==> src/rtl/machine_trap_csr_pkg.sv <==
// Shared constants for the machine-mode trap CSR bank: CSR addresses,
// access opcodes, mtvec mode encodings and the mtvec mode legaliser.
package machine_trap_csr_pkg;

  localparam logic [11:0] ADDR_MSTATUS  = 12'h300;
  localparam logic [11:0] ADDR_MIE      = 12'h304;
  localparam logic [11:0] ADDR_MTVEC    = 12'h305;
  localparam logic [11:0] ADDR_MSCRATCH = 12'h340;
  localparam logic [11:0] ADDR_MEPC     = 12'h341;
  localparam logic [11:0] ADDR_MCAUSE   = 12'h342;
  localparam logic [11:0] ADDR_MIP      = 12'h344;

  localparam logic [1:0] OP_NONE = 2'b00;
  localparam logic [1:0] OP_RW   = 2'b01;
  localparam logic [1:0] OP_RS   = 2'b10;
  localparam logic [1:0] OP_RC   = 2'b11;

  localparam logic [1:0] MODE_DIRECT   = 2'b00;
  localparam logic [1:0] MODE_VECTORED = 2'b01;

  // Only direct and (when enabled) vectored modes survive; anything else
  // collapses to direct.
  function automatic logic [1:0] legal_mode(input logic [1:0] mode, input logic vectored_en);
    if (vectored_en && (mode == MODE_VECTORED)) begin
      return MODE_VECTORED;
    end
    return MODE_DIRECT;
  endfunction

endpackage

==> src/rtl/machine_trap_csr_rmw_unit.sv <==
// Zicsr read/modify/write combiner, shared by every register in the bank.
module csr_rmw_unit
  import machine_trap_csr_pkg::*;
(
  input  logic [31:0] old_value,
  input  logic [1:0]  op,
  input  logic [31:0] wdata,
  output logic [31:0] new_value
);

  // Produce the post-access value; no-op leaves the register unchanged.
  always_comb begin
    new_value = old_value;
    case (op)
      OP_RW:   new_value = wdata;
      OP_RS:   new_value = old_value | wdata;
      OP_RC:   new_value = old_value & ~wdata;
      default: new_value = old_value;
    endcase
  end

endmodule

==> src/rtl/machine_trap_csr.sv <==
// Machine-mode trap CSR bank: holds mstatus/mie/mip/mtvec/mepc/mcause/mscratch,
// responds to trap commands from the control path and serves Zicsr accesses.
module machine_trap_csr
  import machine_trap_csr_pkg::*;
#(
  parameter logic [31:0] MTVEC_RESET = 32'h0000_0000,
  parameter bit          VECTORED_EN = 1'b1
) (
  input  logic        CLK,
  input  logic        RESET,
  input  logic [11:0] CSR_ADDR,
  input  logic [1:0]  CSR_OP,
  input  logic        CSR_WR_EN,
  input  logic [31:0] CSR_WDATA,
  output logic [31:0] CSR_RDATA,
  input  logic [31:0] PC,
  input  logic        E_IRQ,
  input  logic        T_IRQ,
  input  logic        I_OR_E,
  input  logic        SET_EPC,
  input  logic        SET_CAUSE,
  input  logic        MIE_CLEAR,
  input  logic        MIE_SET,
  input  logic [3:0]  CAUSE,
  output logic        MIE,
  output logic        MEIE,
  output logic        MTIE,
  output logic        MSIE,
  output logic        MEIP,
  output logic        MTIP,
  output logic        MSIP,
  output logic [31:0] TRAP_ADDRESS,
  output logic [31:0] EPC_OUT
);

  logic        status_mie, status_mpie;
  logic        en_meie, en_mtie, en_msie;
  logic        pend_meip, pend_mtip, pend_msip;
  logic [29:0] tvec_base;
  logic [1:0]  tvec_mode;
  logic [31:0] epc_reg;
  logic        cause_int;
  logic [3:0]  cause_code;
  logic [31:0] scratch_reg;

  logic [31:0] old_value;
  logic [31:0] new_value;
  logic        csr_we;
  logic [31:0] base_addr;
  logic [31:0] vec_offset;

  assign csr_we = CSR_WR_EN && (CSR_OP != OP_NONE);

  // Old value at the accessed address; doubles as the read data (no bypass).
  always_comb begin
    old_value = 32'h0;
    case (CSR_ADDR)
      ADDR_MSTATUS: begin
        old_value[12:11] = 2'b11;
        old_value[7]     = status_mpie;
        old_value[3]     = status_mie;
      end
      ADDR_MIE: begin
        old_value[11] = en_meie;
        old_value[7]  = en_mtie;
        old_value[3]  = en_msie;
      end
      ADDR_MTVEC:    old_value = {tvec_base, tvec_mode};
      ADDR_MSCRATCH: old_value = scratch_reg;
      ADDR_MEPC:     old_value = epc_reg;
      ADDR_MCAUSE:   old_value = {cause_int, 27'b0, cause_code};
      ADDR_MIP: begin
        old_value[11] = pend_meip;
        old_value[7]  = pend_mtip;
        old_value[3]  = pend_msip;
      end
      default:       old_value = 32'h0;
    endcase
  end

  csr_rmw_unit u_rmw (
    .old_value (old_value),
    .op        (CSR_OP),
    .wdata     (CSR_WDATA),
    .new_value (new_value)
  );

  // mstatus: trap entry/return commands take precedence over software writes.
  always_ff @(posedge CLK or negedge RESET) begin
    if (!RESET) begin
      status_mie  <= 1'b0;
      status_mpie <= 1'b0;
    end else if (MIE_CLEAR) begin
      status_mpie <= status_mie;
      status_mie  <= 1'b0;
    end else if (MIE_SET) begin
      status_mie  <= status_mpie;
      status_mpie <= 1'b1;
    end else if (csr_we && (CSR_ADDR == ADDR_MSTATUS)) begin
      status_mie  <= new_value[3];
      status_mpie <= new_value[7];
    end
  end

  // mie enables are software-owned.
  always_ff @(posedge CLK or negedge RESET) begin
    if (!RESET) begin
      en_meie <= 1'b0;
      en_mtie <= 1'b0;
      en_msie <= 1'b0;
    end else if (csr_we && (CSR_ADDR == ADDR_MIE)) begin
      en_meie <= new_value[11];
      en_mtie <= new_value[7];
      en_msie <= new_value[3];
    end
  end

  // mip: external/timer pending track the request lines; only MSIP is writable.
  always_ff @(posedge CLK or negedge RESET) begin
    if (!RESET) begin
      pend_meip <= 1'b0;
      pend_mtip <= 1'b0;
      pend_msip <= 1'b0;
    end else begin
      pend_meip <= E_IRQ;
      pend_mtip <= T_IRQ;
      if (csr_we && (CSR_ADDR == ADDR_MIP)) begin
        pend_msip <= new_value[3];
      end
    end
  end

  // mtvec: illegal or disabled modes are stored as direct.
  always_ff @(posedge CLK or negedge RESET) begin
    if (!RESET) begin
      tvec_base <= MTVEC_RESET[31:2];
      tvec_mode <= legal_mode(MTVEC_RESET[1:0], VECTORED_EN);
    end else if (csr_we && (CSR_ADDR == ADDR_MTVEC)) begin
      tvec_base <= new_value[31:2];
      tvec_mode <= legal_mode(new_value[1:0], VECTORED_EN);
    end
  end

  // mepc: trap entry captures the word-aligned PC ahead of any software write.
  always_ff @(posedge CLK or negedge RESET) begin
    if (!RESET) begin
      epc_reg <= 32'h0;
    end else if (SET_EPC) begin
      epc_reg <= PC & 32'hFFFF_FFFC;
    end else if (csr_we && (CSR_ADDR == ADDR_MEPC)) begin
      epc_reg <= new_value & 32'hFFFF_FFFC;
    end
  end

  // mcause: trap entry beats software for both the interrupt flag and code.
  always_ff @(posedge CLK or negedge RESET) begin
    if (!RESET) begin
      cause_int  <= 1'b0;
      cause_code <= 4'h0;
    end else if (SET_CAUSE) begin
      cause_int  <= I_OR_E;
      cause_code <= CAUSE;
    end else if (csr_we && (CSR_ADDR == ADDR_MCAUSE)) begin
      cause_int  <= new_value[31];
      cause_code <= new_value[3:0];
    end
  end

  // mscratch is a plain software scratch register.
  always_ff @(posedge CLK or negedge RESET) begin
    if (!RESET) begin
      scratch_reg <= 32'h0;
    end else if (csr_we && (CSR_ADDR == ADDR_MSCRATCH)) begin
      scratch_reg <= new_value;
    end
  end

  // Trap target comes from the live CAUSE/I_OR_E inputs so the PC mux can use
  // it in the very cycle the trap is taken; the add wraps at 32 bits.
  assign base_addr    = {tvec_base, 2'b00};
  assign vec_offset   = {26'b0, CAUSE, 2'b00};
  assign TRAP_ADDRESS = ((tvec_mode == MODE_VECTORED) && I_OR_E) ? (base_addr + vec_offset)
                                                                 : base_addr;

  assign CSR_RDATA = old_value;
  assign EPC_OUT   = epc_reg;
  assign MIE       = status_mie;
  assign MEIE      = en_meie;
  assign MTIE      = en_mtie;
  assign MSIE      = en_msie;
  assign MEIP      = pend_meip;
  assign MTIP      = pend_mtip;
  assign MSIP      = pend_msip;

  // Entering and leaving a trap in the same cycle is never legal.
  no_clear_and_set: assert property (@(posedge CLK) disable iff (!RESET) !(MIE_CLEAR && MIE_SET));

endmodule

==> config.mk <==
export PLATFORM = ihp-sg13g2
export DESIGN_NAME = machine_trap_csr
export DESIGN_NICKNAME = d
export VERILOG_FILES = /design/src/rtl/machine_trap_csr_pkg.sv /design/src/rtl/machine_trap_csr_rmw_unit.sv /design/src/rtl/machine_trap_csr.sv
export SDC_FILE = /design/constraint.sdc
export NUM_CORES = 1
export LEC_CHECK = 0
export BUFFER_PORTS_ARGS = -buffer_cell sg13g2_buf_1
export CORE_MARGIN = 35
export CORE_UTILIZATION = 56
export DETAILED_ROUTE_END_ITERATION = 12
export PLACE_DENSITY = 0.94
export SYNTH_ARGS = -nofsm -noshare
export SYNTH_HDL_FRONTEND = slang
export SYNTH_SLANG_ARGS = --single-unit
==> constraint.sdc <==
create_clock -name CLK -period 1.75 [get_ports CLK]
set_clock_uncertainty 0.05 [all_clocks]
set_input_delay 0.35 -clock CLK [delete_from_list [all_inputs] [get_ports CLK]]
set_output_delay 0.35 -clock CLK [all_outputs]
set_load 0.01 [all_outputs]
==> results of run 1 <==
## power breakdown
group | total [mW] | switching, mW | internal, mW
clock network | 2.17 | 0.788 | 1.38
registers | 3.39 | 0.0448 | 3.34
logic | 0.592 | 0.365 | 0.226
## per-layer routing
layer | wire (um) | part of all wire
Metal2 | 21300 | 0.42
Metal3 | 19900 | 0.39
Metal4 | 9330 | 0.18
Metal5 | 245 | 0.0048
## final cells by class
| cell class | count | area (um2) | area share |
|---|---|---|---|
| multi-input combinational | 707 | 6980 | 0.397 |
| sequential | 106 | 5200 | 0.296 |
| timing repair buffer | 465 | 4450 | 0.253 |
| clock buffer | 17 | 749 | 0.0426 |
| inverter | 28 | 152 | 0.00866 |
| clock inverter | 6 | 32.7 | 0.00186 |
| tie | 4 | 29.0 | 0.00165 |
## logic make-up after synthesis
family	synth area share
compound gates	0.167
other cells	0.000553
buf+inv	0.0874
flops	0.396
mux	0.0152
simple gates	0.295
xor+xnor	0.0387
## worst max-delay path: stages (launching register included)
cell and delay [ns]:
dfrbpq_1 0.19, and4_1 0.20, nand3_1 0.12, buf_4 0.12, buf_8 0.08, nand3b_1 0.11, buf_4 0.12, nor4_2 0.20
xor2_1 0.19, buf_2 0.12
## cells in the final DEF (no fill, tap or decap), drive strengths merged
| cell type | n |
|---|---|
| buf | 482 |
| o21ai | 137 |
| nand3 | 119 |
| dfrbpq | 106 |
| nand2 | 94 |
| nor2 | 56 |
| and2 | 41 |
| a22oi | 38 |
| a21oi | 38 |
| nor2b | 36 |
| inv | 34 |
| nor3 | 20 |
| nand4 | 19 |
| xnor2 | 18 |
| xor2 | 17 |
| mux2 | 11 |
| nor4 | 11 |
| a221oi | 10 |
| nand3b | 9 |
| or2 | 7 |
| and3 | 6 |
| and4 | 6 |
| nand2b | 5 |
| a21o | 4 |
| tielo | 4 |
| or3 | 3 |
| or4 | 2 |
## per-stage QoR
stage	area, um2	setup TNS (ns)
after global routing	17600	-12.51
after detailed placement	15500	-7.51
after global placement	15500	-3.50
final	17600	-8.02
after CTS	16900	-5.35
after floorplan	13100	0
## worst min path at each step
stage / cells past startpoint / end / slack (ns)
global route: 1 / MTIP / 0.06
finish: 1 / MTIP / 0.08
CTS: 1 / MTIP / 0.05
global placement: 2 / scratch_reg[14] / 0.22
detailed placement: 2 / scratch_reg[9] / 0.23
floorplan: 2 / scratch_reg[3] / 0.21
## timing repair
| item | 4_1_cts | 5_1_grt |
|---|---|---|
| cloned | 0 | 0 |
| pin swaps | 26 | 48 |
| hold buffers | 0 | 0 |
| setup buffers | 26 | 54 |
| setup endpoints to repair | 52 | 59 |
| gates resized for setup | 86 | 64 |
==> impl_metrics.env, run 1 <==
export IMPL_dr_pass1_iters=5
export IMPL_fp_dieW_um=223
export IMPL_outcome="finished, violations left"
export IMPL_ys_ff_latch=106
export IMPL_syn_avg_cell_area_um2=14.0
export IMPL_final_cells=1333
export IMPL_rsz0062_at_grt="true"
export IMPL_worstSetupEndpointType="primary output"
export IMPL_worst_slack_ns=-0.393
export IMPL_yosys_area_top_type="dfrbpq_1"
export IMPL_ir_drop_mv=10.0
export IMPL_grt_pass1_vias=8393
export IMPL_r2r_slack_ns=0.19
export IMPL_overflow=0
export IMPL_tapCellCount=0
export IMPL_nNetsFinal=1421
export IMPL_netlist_area_leader_share=0.396
export IMPL_vias=9905
export IMPL_hpwl_um=33300
export IMPL_drc=0
export IMPL_cts_made_buffers=17
export IMPL_crit_required_ns=1.35
export IMPL_rows=39
export IMPL_tritoncts="done"
export IMPL_hold_path_class="primary input to register"
export IMPL_antenna_found_initial=0
export IMPL_worstMarginPinSlew_ns=0.424
export IMPL_pwr_density_cell_nw_per_um2=349
export IMPL_period_needed_ns=2.14
export IMPL_fmax_ghz=0.467
export IMPL_drv_slew=0
export IMPL_relSlewSlack=0.831
export IMPL_grt_pass1_wl_um=64500
export IMPL_grt_usage=0.116
export IMPL_gp_congestion=0.594
export IMPL_busiest_layer="Metal2"
export IMPL_grt_max_degree=17
export IMPL_yosys_cell_count_top_type="o21ai_1"
export IMPL_critPathMaxFanout=7
export IMPL_post_route_period_util=1.22
export IMPL_metal3_usage=0.168
export IMPL_reg2regPathDepth=8
export IMPL_cp_arrival_ns=1.74
export IMPL_ant_nets=0
export IMPL_io_buffers=188
export IMPL_die_h_um=223
export IMPL_synthToLayoutAreaGrowth_pct=34.0
export IMPL_synth_flop_cell="dfrbpq_1"
export IMPL_violations="fanout limit, setup timing"
export IMPL_dieArea_um2=49800
export IMPL_setup_worst_path_end="TRAP_ADDRESS[20]"
export IMPL_largest_register_ffs=32
export IMPL_wl_per_cell_um=38.1
export IMPL_use_metal4=0.0210
export IMPL_htreeDepth=4
export IMPL_drive_gt1_frac=0.157
export IMPL_root_buffer="buf_8"
export IMPL_dp_cells=1235
export IMPL_hold_viol_final=0
export IMPL_pre_cts_ws_ns=-0.225
export IMPL_clock_sinks=106
export IMPL_setup_viol=47
export IMPL_r2r_start="tvec_base[1]"
export IMPL_syn_inst=940
export IMPL_clockBufferDepth=2
export IMPL_ys_top_cells_by_count="o21ai_1 (137), nand3_1 (119), dfrbpq_1 (106), nand2_1 (93), nor2_1 (54)"
export IMPL_fin_util=0.782
export IMPL_start_util=0.583
export IMPL_clk_pin_slew_ns=0.03
export IMPL_max_cap_violations=0
export IMPL_hold_start="T_IRQ"
export IMPL_p_leak_nw=479
export IMPL_diodes=0
export IMPL_path_class="register to primary output"
export IMPL_r2r_end="EPC_OUT[3]"
export IMPL_startpoint_type="register"
export IMPL_routed_wl_um=50800
export IMPL_clk_latency_ns=0.30
export IMPL_grtUsagemetal2=0.289
export IMPL_ys_seq_area_frac=0.396
export IMPL_drt_iter0_markers=1310
export IMPL_core_um2=22500
export IMPL_ys_top_cells_by_area="dfrbpq_1 (40%), o21ai_1 (9.5%), nand3_1 (8.2%)"
export IMPL_ys_types=35
export IMPL_fill_cells=800
export IMPL_netlist_area_um2=13100
export IMPL_routed_via_density=7.43
export IMPL_yosysWarnings=1
export IMPL_finalPower_mw=6.15
export IMPL_critPathLaunch="tvec_base[6]"
export IMPL_hold_ws_ns=0.0772
export IMPL_io_pins=195
export IMPL_drv_fanout=1
Note: power is estimated with default switching activity, not from simulation.
==> run 2, diff against run 1 <==
--- a/config.mk
+++ b/config.mk
@@ -5,11 +5,13 @@
 export SDC_FILE = /design/constraint.sdc
 export NUM_CORES = 1
 export LEC_CHECK = 0
+export ABC_AREA = 1
 export BUFFER_PORTS_ARGS = -buffer_cell sg13g2_buf_1
 export CORE_MARGIN = 35
-export CORE_UTILIZATION = 56
+export CORE_UTILIZATION = 58
 export DETAILED_ROUTE_END_ITERATION = 12
-export PLACE_DENSITY = 0.94
+export MAX_ROUTING_LAYER = Metal4
+export PLACE_DENSITY = 0.95
 export SYNTH_ARGS = -nofsm -noshare
 export SYNTH_HDL_FRONTEND = slang
 export SYNTH_SLANG_ARGS = --single-unit
==> constraint.sdc (replaced) <==
create_clock -name CLK -period 2.6 [get_ports CLK]
set_clock_uncertainty 0.05 [all_clocks]
set_input_delay 0.52 -clock CLK [delete_from_list [all_inputs] [get_ports CLK]]
set_output_delay 0.52 -clock CLK [all_outputs]
set_load 0.01 [all_outputs]
==> run 2 against run 1 <==
Largest power group unchanged; combinational power shrank 55%; the run still ends with fanout limit, setup timing unresolved; worst setup slack gained 0.28 ns; synthesized cell count shrank 16%; critical endpoint is now TRAP_ADDRESS[27].
==> impl_metrics.env, run 2 <==
export IMPL_fin_util=0.744
export IMPL_diodes=0
export IMPL_netlist_area_leader_share=0.473
export IMPL_place_area_um2=12800
export IMPL_p_int_mw=2.80
export IMPL_use_metal4=0.00133
export IMPL_relSlewSlack=0.764
export IMPL_drive_gt1_frac=0.0747
export IMPL_ys_top_cells_by_count="nand2_1 (173), dfrbpq_1 (106), o21ai_1 (80), a21oi_1 (75), a22oi_1 (75)"
export IMPL_io_pins=195
export IMPL_syn_avg_cell_area_um2=14.0
export IMPL_ctsHoldBuffers=0
export IMPL_drv_fanout=1
export IMPL_multi_input_area_um2=5120
export IMPL_dieArea_um2=43100
export IMPL_r2r_slack_ns=1.47
export IMPL_clk_pin_slew_ns=0.04
export IMPL_hpwl_um=27100
export IMPL_antenna_found_initial=0
export IMPL_cts_made_buffers=17
export IMPL_r2r_end="MSIE"
export IMPL_dr_pass1_iters=6
export IMPL_htreeDepth=4
export IMPL_synth_flop_cell="dfrbpq_1"
export IMPL_power_net_switching_mw=0.600
export IMPL_final_common_cell="buf_1"
export IMPL_grt_max_degree=17
export IMPL_worstMarginPinSlew_ns=0.593
export IMPL_vias=6877
export IMPL_fin_area_um2=13500
export IMPL_gp_congestion=0.728
export IMPL_hold_depth=1
export IMPL_clock_sinks=106
export IMPL_busiest_layer="Metal2"
export IMPL_drt_iter0_markers=659
export IMPL_core_um2=18200
export IMPL_ys_seq_area_frac=0.473
export IMPL_routed_wl_um=33300
export IMPL_outcome="finished, violations left"
export IMPL_combPwrFrac=0.079
export IMPL_largest_register_ffs=32
export IMPL_hold_path_class="primary input to register"
export IMPL_p_leak_nw=376
export IMPL_cp_arrival_ns=2.15
export IMPL_io_buffers=188
export IMPL_fp_dieW_um=208
export IMPL_ir_drop_mv=7.20
export IMPL_pwr_density_cell_nw_per_um2=252
export IMPL_ant_nets=0
export IMPL_p_seq_frac=0.667
export IMPL_yosysWarnings=1
export IMPL_root_buffer="buf_4"
export IMPL_path_class="primary input to primary output"
export IMPL_finalSetupTns_ns=-0.689
export IMPL_overflow=0
export IMPL_ys_top_cells_by_area="dfrbpq_1 (47%), nand2_1 (11%), a22oi_1 (7.4%)"
export IMPL_switching_share=0.176
export IMPL_start_util=0.604
export IMPL_clk_latency_ns=0.34
export IMPL_clockBufferDepth=2
export IMPL_syn_inst=786
export IMPL_yosys_area_top_type="dfrbpq_1"
export IMPL_wl_per_cell_um=31.1
export IMPL_grtUsagemetal2=0.259
export IMPL_synthToLayoutAreaGrowth_pct=23.1
export IMPL_worstSetupEndpointType="primary output"
export IMPL_critPathMaxFanout=5
export IMPL_die_h_um=208
export IMPL_yosys_cell_count_top_type="nand2_1"
export IMPL_ys_types=24
export IMPL_max_cap_violations=0
export IMPL_fmax_ghz=0.368
export IMPL_grt_pass1_wl_um=48400
export IMPL_setup_viol=9
export IMPL_drc=0
export IMPL_pre_cts_ws_ns=-0.0721
export IMPL_reg2regPathDepth=7
export IMPL_post_route_period_util=1.04
export IMPL_period_needed_ns=2.72
export IMPL_setup_worst_path_end="TRAP_ADDRESS[27]"
export IMPL_worst_slack_ns=-0.116
export IMPL_hold_viol_final=0
export IMPL_rsz0062_at_grt="true"
export IMPL_grt_usage=0.138
export IMPL_nNetsFinal=1159
export IMPL_ys_ff_latch=106
export IMPL_netlist_area_um2=11000
export IMPL_clockPowerShare=0.254
export IMPL_regArea_um2=5200
export IMPL_startpoint_type="primary input"
export IMPL_rows=35
export IMPL_critPathLaunch="CAUSE[0]"
export IMPL_drv_slew=0
export IMPL_final_cell_mix="buf_1 (267), nand2_1 (172), dfrbpq_1 (104)"
export IMPL_crit_required_ns=2.03
export IMPL_fill_cells=803
export IMPL_tapCellCount=0
export IMPL_routed_via_density=6.42
export IMPL_r2r_start="tvec_base[1]"
export IMPL_grt_pass1_vias=6558
export IMPL_violations="fanout limit, setup timing"
export IMPL_metal3_usage=0.151
export IMPL_tritoncts="done"
[run 2: cell count changes in the layout (fill, tap and decap cells not counted), sizes merged, moves of 10 or more]
cell	previous run	this run
nand3	119	34
nor2b	36	11
and2	41	3
a22oi	38	75
a21oi	38	75
xor2	17	5
nand4	19	9
inv	34	70
o21ai	137	80
buf	482	325
nand2	94	176
nor3	20	8
[run 2: worst min-delay path by stage]
stage               startpoint         endpoint  slack [ns]
6_report                 E_IRQ             MEIP        0.21
5_1_grt                  E_IRQ             MEIP        0.18
4_1_cts                  E_IRQ             MEIP        0.20
3_5_place_dp   scratch_reg[29]  scratch_reg[29]        0.23
3_3_place_gp    scratch_reg[4]   scratch_reg[4]        0.23
2_1_floorplan  scratch_reg[14]  scratch_reg[14]        0.22
[run 2: timing repair]
action,CTS,global route
setup buffers,21,9
endpoints found under the setup margin,8,29
resized for setup,3,32
pin swaps,6,14
[run 2: layout make-up]
class | instances | share of cell area
sequential | 106 | 0.385
multi-input combinational | 566 | 0.379
timing repair buffer | 308 | 0.177
clock buffer | 17 | 0.0290
inverter | 64 | 0.0261
clock inverter | 6 | 0.00242
tie | 4 | 0.00215
[run 2: power groups by stage]
stage               clock network (mW)  registers, mW  logic, mW
floorplan                            0           2.29      0.110
global placement                     0           2.29      0.249
detailed placement                   0           2.29      0.257
CTS                              0.868           2.27      0.263
global route                     0.918           2.27      0.297
finish                           0.865           2.27      0.269
[run 2: logic make-up after synthesis]
logic type                count (synthesis)  synth area share
AOI/OAI and AO/OA                       233             0.206
xor gates and xnor gates                 19            0.0251
buffers and inverters                   113            0.0642
DFF                                     106             0.473
muxes                                     5           0.00827
other                                     1          0.000662
and+or+nand+nor                         309             0.222
[run 2: per-layer routing]
| layer | routed length (um) | part of all wire |
|---|---|---|
| Metal3 | 14000 | 0.42 |
| Metal5 | 0 | 0 |
| Metal2 | 16700 | 0.50 |
| Metal4 | 2580 | 0.077 |
[run 2: stage by stage]
stage | cells | power [mW] | hold slack [ns]
after global placement | 1022 | 2.54 | 0.227
after detailed placement | 1022 | 2.55 | 0.232
after floorplan | 789 | 2.40 | 0.218
after global routing | 1071 | 3.48 | 0.175
after CTS | 1066 | 3.40 | 0.198
final | 1071 | 3.40 | 0.211
[run 2: critical path: stages]
cell and delay [ns]:
buf_2 0.06, nand2_2 0.05, o21ai_1 0.14, buf_1 0.11, nand2_2 0.05, nand2_2 0.04
nand4_1 0.09, buf_4 0.11, nor2_2 0.07, nand3_1 0.13, nor3_2 0.15, nand3_1 0.10
buf_4 0.11, nor2_2 0.11, buf_1 0.11, a21oi_1 0.06, nor2b_1 0.06, buf_2 0.09
==> run 3, diff against run 2 <==
--- a/config.mk
+++ b/config.mk
@@ -12,6 +12,7 @@
 export DETAILED_ROUTE_END_ITERATION = 12
 export MAX_ROUTING_LAYER = Metal4
 export PLACE_DENSITY = 0.95
+export SKIP_LAST_GASP = 1
 export SYNTH_ARGS = -nofsm -noshare
 export SYNTH_HDL_FRONTEND = slang
 export SYNTH_SLANG_ARGS = --single-unit
==> run 3 against run 2 <==
The flow still finishes with violations (fanout limit, setup timing); final cell count unchanged; highest routed layer unchanged; clock power about the same; utilization about the same; hold slack about the same; clock-buffer cell count unchanged; flip-flop and latch count unchanged; wire length down 0.22%; final area about the same; maximum frequency up 0.57%; critical endpoint unchanged.
==> impl_metrics.env, run 3 (same netlist as run 2, synthesis figures left out) <==
export IMPL_grt_pass1_vias=6558
export IMPL_crit_required_ns=2.03
export IMPL_hold_path_class="primary input to register"
export IMPL_period_needed_ns=2.70
export IMPL_routed_wl_um=33300
export IMPL_cts_made_buffers=17
export IMPL_grt_max_degree=17
export IMPL_critPathMaxStageDelay_ns=0.15
export IMPL_cp_common_cell="nand2_2"
export IMPL_grt_pass1_wl_um=48400
export IMPL_combPwrFrac=0.079
export IMPL_largest_register_ffs=32
export IMPL_dr_pass1_iters=5
export IMPL_cp_num_cells=18
export IMPL_tritoncts="done"
export IMPL_dieArea_um2=43100
export IMPL_multi_input_area_um2=5120
export IMPL_clk_pin_slew_ns=0.04
export IMPL_r2r_slack_ns=1.48
export IMPL_finalSetupTns_ns=-0.554
export IMPL_pre_cts_ws_ns=-0.0721
export IMPL_htreeDepth=4
export IMPL_crit_family="simple AND/OR/NAND/NOR gates"
export IMPL_gp_congestion=0.728
export IMPL_reg2regPathDepth=7
export IMPL_final_cells=1071
export IMPL_post_route_period_util=1.04
export IMPL_worst_slack_ns=-0.101
export IMPL_core_um2=18200
export IMPL_fill_cells=803
export IMPL_power_net_switching_mw=0.599
export IMPL_root_buffer="buf_4"
export IMPL_cp_num_buf_inv=6
export IMPL_critPathMaxFanout=5
export IMPL_setup_worst_path_end="TRAP_ADDRESS[27]"
export IMPL_tapCellCount=0
export IMPL_r2r_end="MSIE"
export IMPL_diodes=0
export IMPL_wl_per_cell_um=31.1
export IMPL_ant_nets=0
export IMPL_place_area_um2=12800
export IMPL_fp_dieW_um=208
export IMPL_slowest_stage="nor3_2"
export IMPL_fin_area_um2=13500
export IMPL_cp_arrival_ns=2.13
export IMPL_io_pins=195
export IMPL_path_class="primary input to primary output"
export IMPL_p_seq_frac=0.667
export IMPL_pwr_density_cell_nw_per_um2=252
export IMPL_antenna_found_initial=0
export IMPL_critPathLaunch="CAUSE[0]"
export IMPL_violations="fanout limit, setup timing"
export IMPL_p_leak_nw=376
export IMPL_worstMarginPinSlew_ns=0.572
export IMPL_drv_fanout=1
export IMPL_worstSetupEndpointType="primary output"
export IMPL_startpoint_type="primary input"
export IMPL_vias=6866
export IMPL_fmax_ghz=0.370
export IMPL_drc=0
export IMPL_die_h_um=208
export IMPL_drt_iter0_markers=593
export IMPL_relSlewSlack=0.772
export IMPL_hpwl_um=27100
export IMPL_clk_latency_ns=0.34
export IMPL_overflow=0
export IMPL_rows=35
export IMPL_clock_sinks=106
export IMPL_io_buffers=188
export IMPL_p_int_mw=2.80
export IMPL_final_common_cell="buf_1"
export IMPL_drive_gt1_frac=0.0719
export IMPL_outcome="finished, violations left"
export IMPL_path_cells="buf_2 > nand2_2 > o21ai_1 > buf_1 > nand2_2 > nand2_2 > nand4_1 > buf_4 > nor2_2 > nand3_1 > nor3_2 > nand3_1 > buf_4 > nor2_2 > buf_1 > a21oi_1 > nor2b_1 > buf_2"
export IMPL_switching_share=0.176
export IMPL_drv_slew=0
export IMPL_nNetsFinal=1159
export IMPL_setup_viol=9
export IMPL_fin_util=0.743
export IMPL_routed_via_density=6.41
export IMPL_r2r_start="tvec_base[1]"
export IMPL_dp_cells=1022
export IMPL_max_cap_violations=0
export IMPL_clockPowerShare=0.255
export IMPL_regArea_um2=5200
export IMPL_clockBufferDepth=2
export IMPL_start_util=0.604
export IMPL_grt_usage=0.138
export IMPL_hold_viol_final=0
export IMPL_synthToLayoutAreaGrowth_pct=23.1
export IMPL_final_cell_mix="buf_1 (269), nand2_1 (172), dfrbpq_1 (104)"
export IMPL_rsz0062_at_grt="true"
export IMPL_ir_drop_mv=7.16
run 3: worst min path at each step:
| stage | startpoint | end | slack, ns | depth (start not counted) |
|---|---|---|---|---|
| CTS | E_IRQ | MEIP | 0.20 | 1 |
| finish | E_IRQ | MEIP | 0.21 | 1 |
| global placement | scratch_reg[4] | scratch_reg[4] | 0.23 | 2 |
| floorplan | scratch_reg[14] | scratch_reg[14] | 0.22 | 2 |
| global route | E_IRQ | MEIP | 0.18 | 1 |
| detailed placement | scratch_reg[29] | scratch_reg[29] | 0.23 | 2 |
run 3: layout make-up:
| type | instances | share of cell area |
|---|---|---|
| multi-input cells | 566 | 0.379 |
| tie cells | 4 | 0.00215 |
| flip-flops and latches | 106 | 0.385 |
| repair buffers | 308 | 0.176 |
| clock buffers | 17 | 0.0290 |
| inverters | 64 | 0.0259 |
| clock inverters | 6 | 0.00242 |
run 3: repair_timing:
action,4_1_cts,5_1_grt
gates resized for setup,3,29
hold buffers,0,0
endpoints found under the setup margin,8,29
pin swaps,6,14
setup buffers,21,9
gates cloned,0,0
run 3: worst register-to-register path, stage by stage (launching register included):
cell and delay (ns):
dfrbpq_2 0.20, buf_1 0.09, a22oi_1 0.10, nand4_1 0.14, nand2_1 0.07, nand2_1 0.22, nand2_1 0.08, o21ai_1 0.06
run 3: layer usage:
metal,part of all wire,routed length (um),up-vias,GRT usage
Metal1,-,-,3322,-
Metal2,0.50,16800,3129,0.259
Metal3,0.42,14000,415,0.151
Metal4,0.076,2520,0,0.00133
Metal5,0,0,-,-
run 3: through the flow:
stage | hold WS (ns) | power [mW]
2_1_floorplan | 0.218 | 2.40
6_report | 0.211 | 3.40
3_5_place_dp | 0.232 | 2.55
3_3_place_gp | 0.227 | 2.54
5_1_grt | 0.175 | 3.48
4_1_cts | 0.198 | 3.40
run 3: power by group through the flow:
stage	registers [mW]	clock network (mW)	logic (mW)
final	2.27	0.866	0.268
after global routing	2.27	0.918	0.297
after CTS	2.27	0.868	0.263
after detailed placement	2.29	0	0.257
after global placement	2.29	0	0.249
after floorplan	2.29	0	0.110
